<file path="config.mk">
export PLATFORM = ihp-sg13g2
export DESIGN_NAME = relu_stream_unit
export DESIGN_NICKNAME = d
export VERILOG_FILES = /design/src/rtl/relu_stream_unit.sv
export SDC_FILE = /design/constraint.sdc
export NUM_CORES = 1
export LEC_CHECK = 0
export ABC_AREA = 1
export BUFFER_PORTS_ARGS = -buffer_cell sg13g2_buf_2
export CORE_MARGIN = 24
export CORE_UTILIZATION = 42
export DETAILED_ROUTE_END_ITERATION = 8
export PLACE_DENSITY_LB_ADDON = 0.3
export SYNTH_ARGS = -nofsm -noshare
export SYNTH_HDL_FRONTEND = slang
export SYNTH_SLANG_ARGS = --single-unit
</file>
<file path="constraint.sdc">
create_clock -name clk -period 3.3 [get_ports clk]
set_input_delay 0.66 -clock clk [delete_from_list [all_inputs] [get_ports clk]]
set_output_delay 0.66 -clock clk [all_outputs]
set_load 0.05 [all_outputs]
</file>
<file path="src/rtl/relu_stream_unit.sv">
`default_nettype none
// ============================================================================
// Module   : relu_stream_unit
// Brief    : Multi-lane streaming activation unit (pass / ReLU / clipped ReLU
//            / leaky ReLU) with a 2-stage valid/ready pipeline, frame-position
//            tracking (out_last) and a saturating negative-lane statistic.
// Revision : 1.0 - initial release
// ============================================================================
module relu_stream_unit #(
    parameter int DATA_SIZE  = 8,
    parameter int LANES      = 4,
    parameter int LEAK_SHIFT = 3,
    parameter int FRAME_LEN  = 196,
    parameter int STAT_W     = 16
) (
    input  logic                         clk,
    input  logic                         rst_n,
    input  logic                         cfg_we,
    input  logic [1:0]                   cfg_mode,
    input  logic [DATA_SIZE-2:0]         cfg_clip,
    input  logic                         in_valid,
    output logic                         in_ready,
    input  logic [LANES*DATA_SIZE-1:0]   in_data,
    output logic                         out_valid,
    input  logic                         out_ready,
    output logic [LANES*DATA_SIZE-1:0]   out_data,
    output logic                         out_last,
    input  logic                         stat_clr,
    output logic [STAT_W-1:0]            neg_count
);

    // ------------------------------------------------------------------------
    // Derived sizes and constants
    // ------------------------------------------------------------------------
    // A one-beat frame still needs a 1-bit counter so the port widths stay legal.
    localparam int CNT_W = (FRAME_LEN > 1) ? $clog2(FRAME_LEN) : 1;
    // Enough bits to hold a per-beat count of 0..LANES negative lanes.
    localparam int PC_W  = $clog2(LANES + 1);
    // Wide enough that the running sum can never wrap before saturation.
    localparam int SUM_W = STAT_W + PC_W;

    localparam logic [1:0] MODE_PASS  = 2'b00;
    localparam logic [1:0] MODE_RELU  = 2'b01;
    localparam logic [1:0] MODE_CLIP  = 2'b10;
    localparam logic [1:0] MODE_LEAKY = 2'b11;

    localparam logic [CNT_W-1:0]  LAST_BEAT = CNT_W'(FRAME_LEN - 1);
    localparam logic [STAT_W-1:0] STAT_MAX  = {STAT_W{1'b1}};
    localparam logic [SUM_W-1:0]  SUM_MAX   = SUM_W'(STAT_MAX);

    // ------------------------------------------------------------------------
    // State
    // ------------------------------------------------------------------------
    logic [1:0]                 mode_q;
    logic [DATA_SIZE-2:0]       clip_q;

    logic                       s1_valid;
    logic [LANES*DATA_SIZE-1:0] s1_data;
    logic [1:0]                 s1_mode;
    logic [DATA_SIZE-2:0]       s1_clip;
    logic [LANES-1:0]           s1_neg;

    logic                       s2_valid;
    logic [LANES*DATA_SIZE-1:0] s2_data;

    logic [CNT_W-1:0]           beat_cnt;
    logic [STAT_W-1:0]          neg_cnt;

    // ------------------------------------------------------------------------
    // Handshake
    // ------------------------------------------------------------------------
    logic                       s2_adv;
    logic                       accept;
    logic                       xfer;

    // Stage 2 may load whenever it is empty or its beat leaves this cycle.
    assign s2_adv   = !s2_valid || out_ready;
    // The unit only stalls when both stages hold beats and downstream refuses.
    assign in_ready = !s1_valid || !s2_valid || out_ready;
    assign accept   = in_valid && in_ready;
    assign xfer     = s2_valid && out_ready;

    // ------------------------------------------------------------------------
    // Per-lane sign flags and activation of the stage-1 beat
    // ------------------------------------------------------------------------
    logic [LANES-1:0]           in_neg;
    logic [LANES*DATA_SIZE-1:0] act_data;

    for (genvar i = 0; i < LANES; i++) begin : g_lane
        logic signed [DATA_SIZE-1:0] x;
        logic signed [DATA_SIZE-1:0] clip_ext;
        logic signed [DATA_SIZE-1:0] y;

        assign in_neg[i] = in_data[i*DATA_SIZE + DATA_SIZE - 1];
        assign x         = s1_data[i*DATA_SIZE +: DATA_SIZE];
        // Clip ceiling is a non-negative magnitude; a leading zero keeps it so.
        assign clip_ext  = {1'b0, s1_clip};

        // Select the lane result from the mode captured with this beat.
        always_comb begin
            y = x;
            case (s1_mode)
                MODE_PASS:  y = x;
                MODE_RELU:  y = s1_neg[i] ? '0 : x;
                MODE_CLIP:  y = s1_neg[i] ? '0 : ((x > clip_ext) ? clip_ext : x);
                MODE_LEAKY: y = s1_neg[i] ? (x >>> LEAK_SHIFT) : x;
                default:    y = x;
            endcase
        end

        assign act_data[i*DATA_SIZE +: DATA_SIZE] = y;
    end

    // ------------------------------------------------------------------------
    // Negative-lane statistic
    // ------------------------------------------------------------------------
    logic [PC_W-1:0]  neg_pc;
    logic [SUM_W-1:0] neg_sum;

    // Count the sign bits of the beat presented at the input.
    always_comb begin
        neg_pc = '0;
        for (int k = 0; k < LANES; k++) begin
            neg_pc = neg_pc + PC_W'(in_neg[k]);
        end
    end

    assign neg_sum = SUM_W'(neg_cnt) + SUM_W'(neg_pc);

    // Saturating accumulate on acceptance; a clear in the same cycle wins.
    always_ff @(posedge clk or negedge rst_n) begin
        if (!rst_n) begin
            neg_cnt <= '0;
        end else if (stat_clr) begin
            neg_cnt <= '0;
        end else if (accept) begin
            neg_cnt <= (neg_sum > SUM_MAX) ? STAT_MAX : STAT_W'(neg_sum);
        end
    end

    // ------------------------------------------------------------------------
    // Run-time configuration
    // ------------------------------------------------------------------------
    // Config registers; a beat accepted on the write edge still sees the old value.
    always_ff @(posedge clk or negedge rst_n) begin
        if (!rst_n) begin
            mode_q <= MODE_RELU;
            clip_q <= '1;
        end else if (cfg_we) begin
            mode_q <= cfg_mode;
            clip_q <= cfg_clip;
        end
    end

    // ------------------------------------------------------------------------
    // Pipeline stages
    // ------------------------------------------------------------------------
    // Stage 1: capture raw lanes together with the config and sign flags in force.
    always_ff @(posedge clk or negedge rst_n) begin
        if (!rst_n) begin
            s1_valid <= 1'b0;
            s1_data  <= '0;
            s1_mode  <= MODE_RELU;
            s1_clip  <= '1;
            s1_neg   <= '0;
        end else if (in_ready) begin
            s1_valid <= in_valid;
            if (in_valid) begin
                s1_data <= in_data;
                s1_mode <= mode_q;
                s1_clip <= clip_q;
                s1_neg  <= in_neg;
            end
        end
    end

    // Stage 2: register the activated beat; data is held while stalled.
    always_ff @(posedge clk or negedge rst_n) begin
        if (!rst_n) begin
            s2_valid <= 1'b0;
            s2_data  <= '0;
        end else if (s2_adv) begin
            s2_valid <= s1_valid;
            if (s1_valid) begin
                s2_data <= act_data;
            end
        end
    end

    // ------------------------------------------------------------------------
    // Frame position
    // ------------------------------------------------------------------------
    // Beat index within the frame, advanced on each output transfer.
    always_ff @(posedge clk or negedge rst_n) begin
        if (!rst_n) begin
            beat_cnt <= '0;
        end else if (xfer) begin
            beat_cnt <= (beat_cnt == LAST_BEAT) ? '0 : beat_cnt + CNT_W'(1);
        end
    end

    // ------------------------------------------------------------------------
    // Outputs
    // ------------------------------------------------------------------------
    assign out_valid = s2_valid;
    assign out_data  = s2_data;
    assign out_last  = s2_valid && (beat_cnt == LAST_BEAT);
    assign neg_count = neg_cnt;

endmodule
`default_nettype wire

</file>
After elaboration in Yosys (flattened, before gate mapping)
Cells that the tools add are included.
{"block": "word_totals", "register_bits": 112, "word_cells": 61}
{"block": "op_classes", "eq_ne": 4, "n_lt_le_gt_ge": 5, "reduce_logical": 12, "n_mux": 24, "addsub": 5}
{"cell": "8-bit case mux with 4 select lines", "n": 4}
{"cell": "8-bit two-way mux", "n": 13}
{"cell": "16-bit two-way mux", "n": 3}
{"cell": "8-bit greater-than comparator", "n": 4}
{"cell": "7-bit two-way mux", "n": 4}
{"cell": "16-bit by 3-bit adder with 17-bit output", "n": 1}
{"cell": "17-bit by 16-bit greater-than comparator with 1-bit output (second input constant)", "n": 1}
{"cell": "8-bit by 1-bit adder with 8-bit output (second input constant)", "n": 1}
{"cell": "8-bit equality test (second input constant)", "n": 1}
{"cell": "2-bit equality test (second input constant)", "n": 2}
{"cell": "2-bit AND reduction", "n": 2}
{"cell": "2-bit by 1-bit adder with 3-bit output", "n": 1}
{"cell": "3-bit by 1-bit adder with 3-bit output", "n": 1}
{"cell": "1-bit logical AND", "n": 3}
{"cell": "1-bit logical OR", "n": 3}
{"cell": "1-bit by 1-bit adder with 2-bit output", "n": 1}
{"cell": "2-bit by 1-bit equality test with 1-bit output (second input constant)", "n": 1}
{"cell": "1-bit logical NOT", "n": 2}
{"cell": "2-bit logical NOT", "n": 1}
{"cell": "2-bit nonzero test", "n": 1}

Longest topological paths before layout
Gate-level depths: netlist of run 1.
{"block": "logic_depth", "depth_word": 8, "mapped_depth": 19, "ltp_nobuf": 19}

Worst setup path after synthesis of run 1
No wires, ideal clock.
{"block": "synth_timing", "kind": "input -> register", "startpoint": "input port in_data[15]", "endpoint": "register neg_cnt[9], in the netlist neg_count[9]", "path_slack_ns": 0.764, "path_stages": 18, "setup_time_ns": 0.118, "arrival_time_ns": 2.418, "path_buffers": 2, "path_cell_list": "inv_2 > nand2_2 > nand3_1 > nand2_2 > xor2_1 > nor2b_2 > nor2b_2 > nor3_2 > nand4_1 > nor3_2 > nand4_1 > nor3_2 > nand3_1 > buf_4 > buf_16 > nand2_2 > nand2_2 > nand2_2"}
{"block": "synth_between", "elab_chain_len": 8}
{"element": "start, declared", "line_no": "23", "text": "input logic [LANES*DATA_SIZE-1:0] in_data,"}
{"element": "1-bit by 1-bit adder with 2-bit output *", "line_no": "124", "text": "neg_pc = neg_pc + PC_W'(in_neg[k]);"}
{"element": "2-bit by 1-bit adder with 3-bit output *", "line_no": "124"}
{"element": "3-bit by 1-bit adder with 3-bit output *", "line_no": "124"}
{"element": "16-bit by 3-bit adder with 17-bit output *", "line_no": "128", "text": "assign neg_sum = SUM_W'(neg_cnt) + SUM_W'(neg_pc);"}
{"element": "17-bit by 16-bit greater-than comparator with 1-bit output", "line_no": "137", "text": "neg_cnt <= (neg_sum > SUM_MAX) ? STAT_MAX : STAT_W'(neg_sum);"}
{"element": "16-bit two-way mux *", "line_no": "137"}
{"element": "16-bit two-way mux *", "line_no": "136", "text": "end else if (accept) begin"}
{"element": "16-bit two-way mux *", "line_no": "134", "text": "end else if (stat_clr) begin"}
{"element": "end signal, assigned", "line_no": "137"}
{"element": "end, declared", "line_no": "67", "text": "logic [STAT_W-1:0] neg_cnt;"}
Every way passes the cells marked *; elsewhere a longest branch is shown, timed or not. The select of a mux whose other input is x is not followed.
A chain may end at the register's enable or synchronous reset.

Worst setup path in the final report of run 1
{"block": "layout_timing", "startpoint": "input port in_data[15]", "endpoint": "register neg_cnt[11], in the netlist neg_count[11]"}
Same word-level chain as after synthesis.

==> results.py, run 1 <==
metrics = {
    "status": {
        "status": "finished, violations left",
        "violations": "fanout limit",
    },
    "detailed_routing": {
        "wirelength_um": 22300,
        "wl_metal3_um": 10100,
        "drc": 0,
        "dr.pass1.iters": 5,
        "metal2_length_um": 11400,
        "via_per_inst": 6.18,
        "drt_first_iter_violations": 301,
        "metal4_length_um": 797,
        "dr_total_vias": 5183,
        "wl_per_cell_um": 26.6,
        "ant_nets": 0,
    },
    "clock_network": {
        "clockRootBuffer": "buf_8",
        "postCtsHoldBufs": 0,
        "cts_buffers": 17,
        "clkTransAtPathRegs_ns": 0.03,
        "cts.repair.resized": 0,
        "clkLatencyLatePin_ns": 0.29,
        "cts_tree": "built",
        "cts_htree_levels": 4,
        "cts_sinks": 108,
        "clockBufferDepth": 2,
        "cts_setup_buffers": 0,
    },
    "synthesis": {
        "synth_top_area_frac": 0.510,
        "netlist_area_um2": 10400,
        "synth_top_cell_by_area": "dfrbpq_1",
        "synth_area_leaders": "dfrbpq_1 51%, a21oi_1 7.6%, nor2_1 6.2%",
        "syn_nets": 751,
        "ys_seq_elements": 108,
        "synth_cell_types": 26,
        "synth-seq-area-share": 0.510,
        "avgSynthCellArea_um2": 14.7,
        "ys_warn_count": 1,
        "ys.flop_type": "dfrbpq_1",
        "synth_cells": 704,
    },
    "critical_path": {
        "crit_top_cell": "nand2_2",
        "ff2ff_path_depth": 13,
        "r2r_slack_ns": 0.92,
        "cp.arrival_ns": 2.99,
        "worstPathCellList": "buf_2, inv_2, nand2_2, nand3_1, nand2_2, xor2_1, nor2b_2, nor2b_2, nor3_2, nand4_1, nor3_2, nand4_1, nor3_2, nand3_1, buf_2, nand2_2, nand2_2, nand2_2",
        "r2r-end": "neg_count[11]$_DFFE_PN0P_",
        "required_ns": 3.48,
        "cp-end-kind": "register",
        "slowest_delay_ns": 0.31,
        "r2r_start": "neg_count[1]$_DFFE_PN0P_",
        "crit_fanout": 7,
        "critPathKind": "input port to register",
        "start_kind": "input port",
        "slowest_stage": "nand3_1",
    },
    "power_and_ir_drop": {
        "power.density_nw_per_um2": 356,
        "p_leak_nw": 789,
        "ir_drop_uv": 8320,
        "p_int_mw": 3.13,
        "p_clk_frac": 0.256,
        "switching_power_mw": 1.18,
        "comb_power_share": 0.223,
        "pwr-share-seq": 0.522,
        "p_sw_frac": 0.273,
    },
    "layout": {
        "fillers": 1422,
        "layout-drive-gt1-share": 0.185,
        "syn_to_final_growth_pct": 16.6,
        "nNetsFinal": 883,
        "stdcell_count": 838,
        "diodes": 0,
    },
    "timing": {
        "fin_crit_ns": 2.81,
        "fin_crit_sh": 0.852,
        "tns_ns": 0,
        "hold_violations": 0,
        "rsz0062_at_grt": "no",
        "drv_fanout": 1,
        "worstMarginPinSlew_ns": 0.321,
        "drv_slew": 0,
        "fmax_mhz": 356,
        "relSlewSlack": 0.872,
        "final-setup-viol-count": 0,
        "skew_ns": 0.00271,
    },
    "min_path": {
        "hp-start": "beat_cnt[1]$_DFFE_PN0P_",
        "hold-path-endpoint": "beat_cnt[1]$_DFFE_PN0P_",
        "min_path_type": "register to register",
        "whs_path_depth": 1,
    },
    "placement": {
        "dpl.cell_count": 817,
        "dp_hpwl_um": 17600,
        "gp_congestion": 0.512,
        "portBuffers": 97,
    },
    "floorplan": {
        "die_area_um2": 42100,
        "die_width_um": 205,
        "rows": 40,
        "die_h_um": 205,
        "start_util": 0.437,
        "n_tap_cell": 0,
        "core-area_um2": 23700,
        "io_pins": 98,
    },
    "job": {
        "max_cap_violations": 0,
    },
    "global_routing": {
        "grt_max_degree": 17,
        "grt.total_usage": 0.0716,
        "antenna_found_initial": 0,
        "grt_pass1_wl_um": 34700,
        "grt_overflow_total": 0,
        "grt_pass1_vias": 5249,
    },
}
==> power by group through the flow <==
stage	registers, mW	logic, mW	clock network [mW]
after floorplan	2.47	0.414	0
after global placement	2.26	0.952	0
after detailed placement	2.26	0.964	0
after CTS	2.25	0.972	1.12
after global routing	2.27	1.06	1.17
final	2.25	0.960	1.10
==> cell families (layout without fill, tap and decap cells) <==
family	after synthesis	count (layout)	synth area share
AND/OR/NAND/NOR	246	246	0.196
AO/OA/AOI/OAI	197	197	0.186
buffers and inverters	135	269	0.0818
flip-flops	108	108	0.510
XOR/XNOR	15	15	0.0210
multiplexers	3	3	0.00525
==> state kept, by name, indices dropped and copies added, names as in the netlist <==
signal,flops
s1_data,32
out_valid,1
s1_valid,1
mode_q,2
s1_clip,7
clip_q,7
beat_cnt,8
out_data,32
s1_mode,2
neg_count,16
==> worst max path at each step <==
stage / from / end / slack, ns / depth (start not counted)
after floorplan: in_data[15] / neg_count[9]$_DFFE_PN0P_ / 0.76 / 18
after global placement: in_data[15] / neg_count[12]$_DFFE_PN0P_ / 0.34 / 18
after detailed placement: in_data[15] / neg_count[11]$_DFFE_PN0P_ / 0.21 / 18
after CTS: in_data[15] / neg_count[11]$_DFFE_PN0P_ / 0.52 / 18
after global routing: in_data[15] / neg_count[9]$_DFFE_PN0P_ / 0.31 / 18
final: in_data[15] / neg_count[11]$_DFFE_PN0P_ / 0.49 / 18
==> through the flow <==
step	power (mW)	hold WS [ns]	util	instance area, µm²	setup WS, ns
4_1_cts	4.34	0.292	0.510	12100	0.518
3_5_place_dp	3.23	0.282	0.477	11300	0.209
6_report	4.31	0.287	0.510	12100	0.489
2_1_floorplan	2.89	0.265	-	10400	0.764
3_3_place_gp	3.21	0.276	0.477	11300	0.343
5_1_grt	4.50	0.302	0.510	12100	0.306
==> synth_stat cells (all sizes together) (6+ instances only) <==
cell type and n:
buf 32, inv 103, nand3 14, xnor2 11, dfrbpq 108, a221oi 12, a21oi 87, nor2 89
a22oi 38, o21ai 57, nand2b 6, nand2 103, nor3 24
==> worst max-delay path: cells and delay by family <==
kind                   cells  cell delay (ns)
AND/OR/NAND/NOR           14             1.86
buffers and inverters      3             0.32
XOR/XNOR                   1             0.14
==> cell usage in the layout (no fill, tap or decap) <==
cell type / netlist / layout
a22oi_1: 38 / 38
nor2b_1: 2 / 2
nor2b_2: 2 / 2
o21ai_1: 57 / 57
inv_1: 101 / 105
nand2_1: 71 / 71
nor2_1: 89 / 89
nor3_1: 21 / 21
buf_2: 0 / 99
dfrbpq_1: 108 / 108
nand3_1: 14 / 14
buf_8: 0 / 1
buf_1: 29 / 46
a221oi_1: 12 / 12
a21o_1: 3 / 3
or2_1: 1 / 1
inv_2: 2 / 2
nand2_2: 32 / 32
and2_1: 2 / 2
mux2_1: 3 / 3
xor2_1: 4 / 4
nand2b_1: 6 / 6
nor3_2: 3 / 3
a21oi_1: 87 / 87
xnor2_1: 11 / 11
buf_16: 1 / 16
nand4_1: 3 / 3
==> per-layer routing <==
metal,global-route usage,up-vias,share of wire
Metal2,0.174,2343,0.51
Metal1,-,2693,-
Metal3,0.117,147,0.45
Metal5,0,-,0
Metal4,0.00136,0,0.036
==> layout make-up <==
cell class                      instances  area (µm²)  area share
Sequential cell                       108        5290       0.437
Timing Repair Buffer                  145        1230       0.102
Clock buffer                           17         749      0.0619
Inverter                              103         564      0.0466
Multi-Input combinational cell        461        4240       0.350
Clock inverter                          4        21.8     0.00180
Power figures use the tool's default switching activity.
==> run 2: changes to the inputs <==
- CORE_UTILIZATION: 42 -> 57
==> results.py, run 2 (synthesis results as in run 1) <==
metrics = {
    "clock_network": {
        "clkTransAtPathRegs_ns": 0.04,
        "clockBufferDepth": 2,
        "clockRootBuffer": "buf_4",
        "cts_htree_levels": 4,
        "clkLatencyLatePin_ns": 0.34,
        "cts_buffers": 17,
        "cts_setup_buffers": 0,
        "cts_tree": "built",
        "cts.repair.resized": 0,
        "cts_sinks": 108,
        "postCtsHoldBufs": 0,
    },
    "critical_path": {
        "cp.arrival_ns": 2.81,
        "crit_fanout": 7,
        "cp-end-kind": "register",
        "critPathKind": "input port to register",
        "required_ns": 3.52,
        "start_kind": "input port",
    },
    "timing": {
        "tns_ns": 0,
        "drv_slew": 0,
        "fin_crit_sh": 0.784,
        "fin_crit_ns": 2.59,
        "final-setup-viol-count": 0,
        "drv_fanout": 1,
        "relSlewSlack": 0.896,
        "fmax_mhz": 386,
        "skew_ns": 0.00616,
        "rsz0062_at_grt": "no",
        "worstMarginPinSlew_ns": 0.261,
        "hold_violations": 0,
    },
    "floorplan": {
        "die_h_um": 183,
        "die_area_um2": 33500,
        "die_width_um": 183,
        "n_tap_cell": 0,
        "rows": 35,
        "core-area_um2": 17800,
        "start_util": 0.582,
        "io_pins": 98,
    },
    "detailed_routing": {
        "metal4_length_um": 989,
        "ant_nets": 0,
        "wl_metal3_um": 9060,
        "drt_first_iter_violations": 414,
        "via_per_inst": 6.27,
        "wirelength_um": 21000,
        "drc": 0,
        "metal2_length_um": 11000,
        "dr.pass1.iters": 5,
        "dr_total_vias": 5276,
        "wl_per_cell_um": 25.0,
    },
    "global_routing": {
        "grt_overflow_total": 0,
        "grt_pass1_vias": 5171,
        "antenna_found_initial": 0,
        "grt_max_degree": 17,
        "grt_pass1_wl_um": 33000,
        "grt.total_usage": 0.0844,
    },
    "layout": {
        "final_common_cell": "dfrbpq_1",
        "final_cell_mix": "108 x dfrbpq_1, 105 x inv_1, 97 x buf_2",
        "diodes": 0,
        "syn_to_final_growth_pct": 13.3,
        "nNetsFinal": 886,
        "layout-drive-gt1-share": 0.182,
        "stdcell_count": 841,
    },
    "power_and_ir_drop": {
        "power.density_nw_per_um2": 329,
        "p_leak_nw": 440,
        "finalPower_mw": 3.87,
        "ir_drop_uv": 4950,
    },
    "min_path": {
        "min_path_type": "register to register",
    },
    "status": {
        "status": "finished, violations left",
        "violations": "fanout limit",
    },
    "placement": {
        "gp_congestion": 0.503,
        "portBuffers": 97,
        "dp_hpwl_um": 16600,
        "dpl.cell_count": 820,
    },
    "job": {
        "max_cap_violations": 0,
    },
}
[run 2: cell count changes in the layout (fill, tap and decap cells not counted), sizes merged]
cell	previous run	this run
buf	162	165
[run 2: stage by stage]
stage | instance area, µm² | util | hold slack [ns] | setup slack (ns)
global route | 11800 | 0.659 | 0.312 | 0.519
CTS | 11800 | 0.659 | 0.298 | 0.754
global placement | 11300 | 0.636 | 0.280 | 0.514
finish | 11800 | 0.659 | 0.295 | 0.712
detailed placement | 11300 | 0.636 | 0.287 | 0.406
floorplan | 10400 | - | 0.265 | 0.764
[run 2: report_power, final]
part | total, mW | switching [mW] | internal [mW]
combinational | 0.956 | 0.670 | 0.286
clock | 0.671 | 0.301 | 0.370
sequential | 2.24 | 0.129 | 2.11
[run 2: layer usage]
layer,up-vias,global-route usage,part of all wire
Metal5,-,0,0.0014
Metal4,4,0.00134,0.047
Metal3,196,0.131,0.43
Metal2,2381,0.215,0.52
Metal1,2695,-,-
[run 2: layout make-up]
| class | count | area, µm² |
|---|---|---|
| Timing Repair Buffer | 148 | 1250 |
| Fill cell | 929 | 6090 |
| Sequential cell | 108 | 5290 |
| Inverter | 103 | 564 |
| Clock inverter | 4 | 21.8 |
| Clock buffer | 17 | 392 |
| Multi-Input combinational cell | 461 | 4240 |
[run 2: worst paths after layout]
path	start	end	slack (ns)	depth (start not counted)
setup / recovery	in_data[15]	neg_count[1]$_DFFE_PN0P_	0.71	18
hold / removal	beat_cnt[7]$_DFFE_PN0P_	beat_cnt[7]$_DFFE_PN0P_	0.29	1
setup reg to reg	neg_count[1]$_DFFE_PN0P_	neg_count[1]$_DFFE_PN0P_	1.08	13
hold reg to reg	beat_cnt[7]$_DFFE_PN0P_	beat_cnt[7]$_DFFE_PN0P_	0.29	1
max in group asynchronous	rst_n	beat_cnt[1]$_DFFE_PN0P_	1.89	4
min in group asynchronous	rst_n	neg_count[7]$_DFFE_PN0P_	0.58	1
[run 2: critical path: stages]
cell and delay [ns]:
buf_2 0.08, inv_2 0.04, nand2_2 0.03, nand3_1 0.10
nand2_2 0.06, xor2_1 0.15, nor2b_2 0.14, nor2b_2 0.06
nor3_2 0.14, nand4_1 0.26, nor3_2 0.21, nand4_1 0.28
nor3_2 0.15, nand3_1 0.11, buf_1 0.17, nand2_1 0.06
nand2_1 0.06, nand2_1 0.04
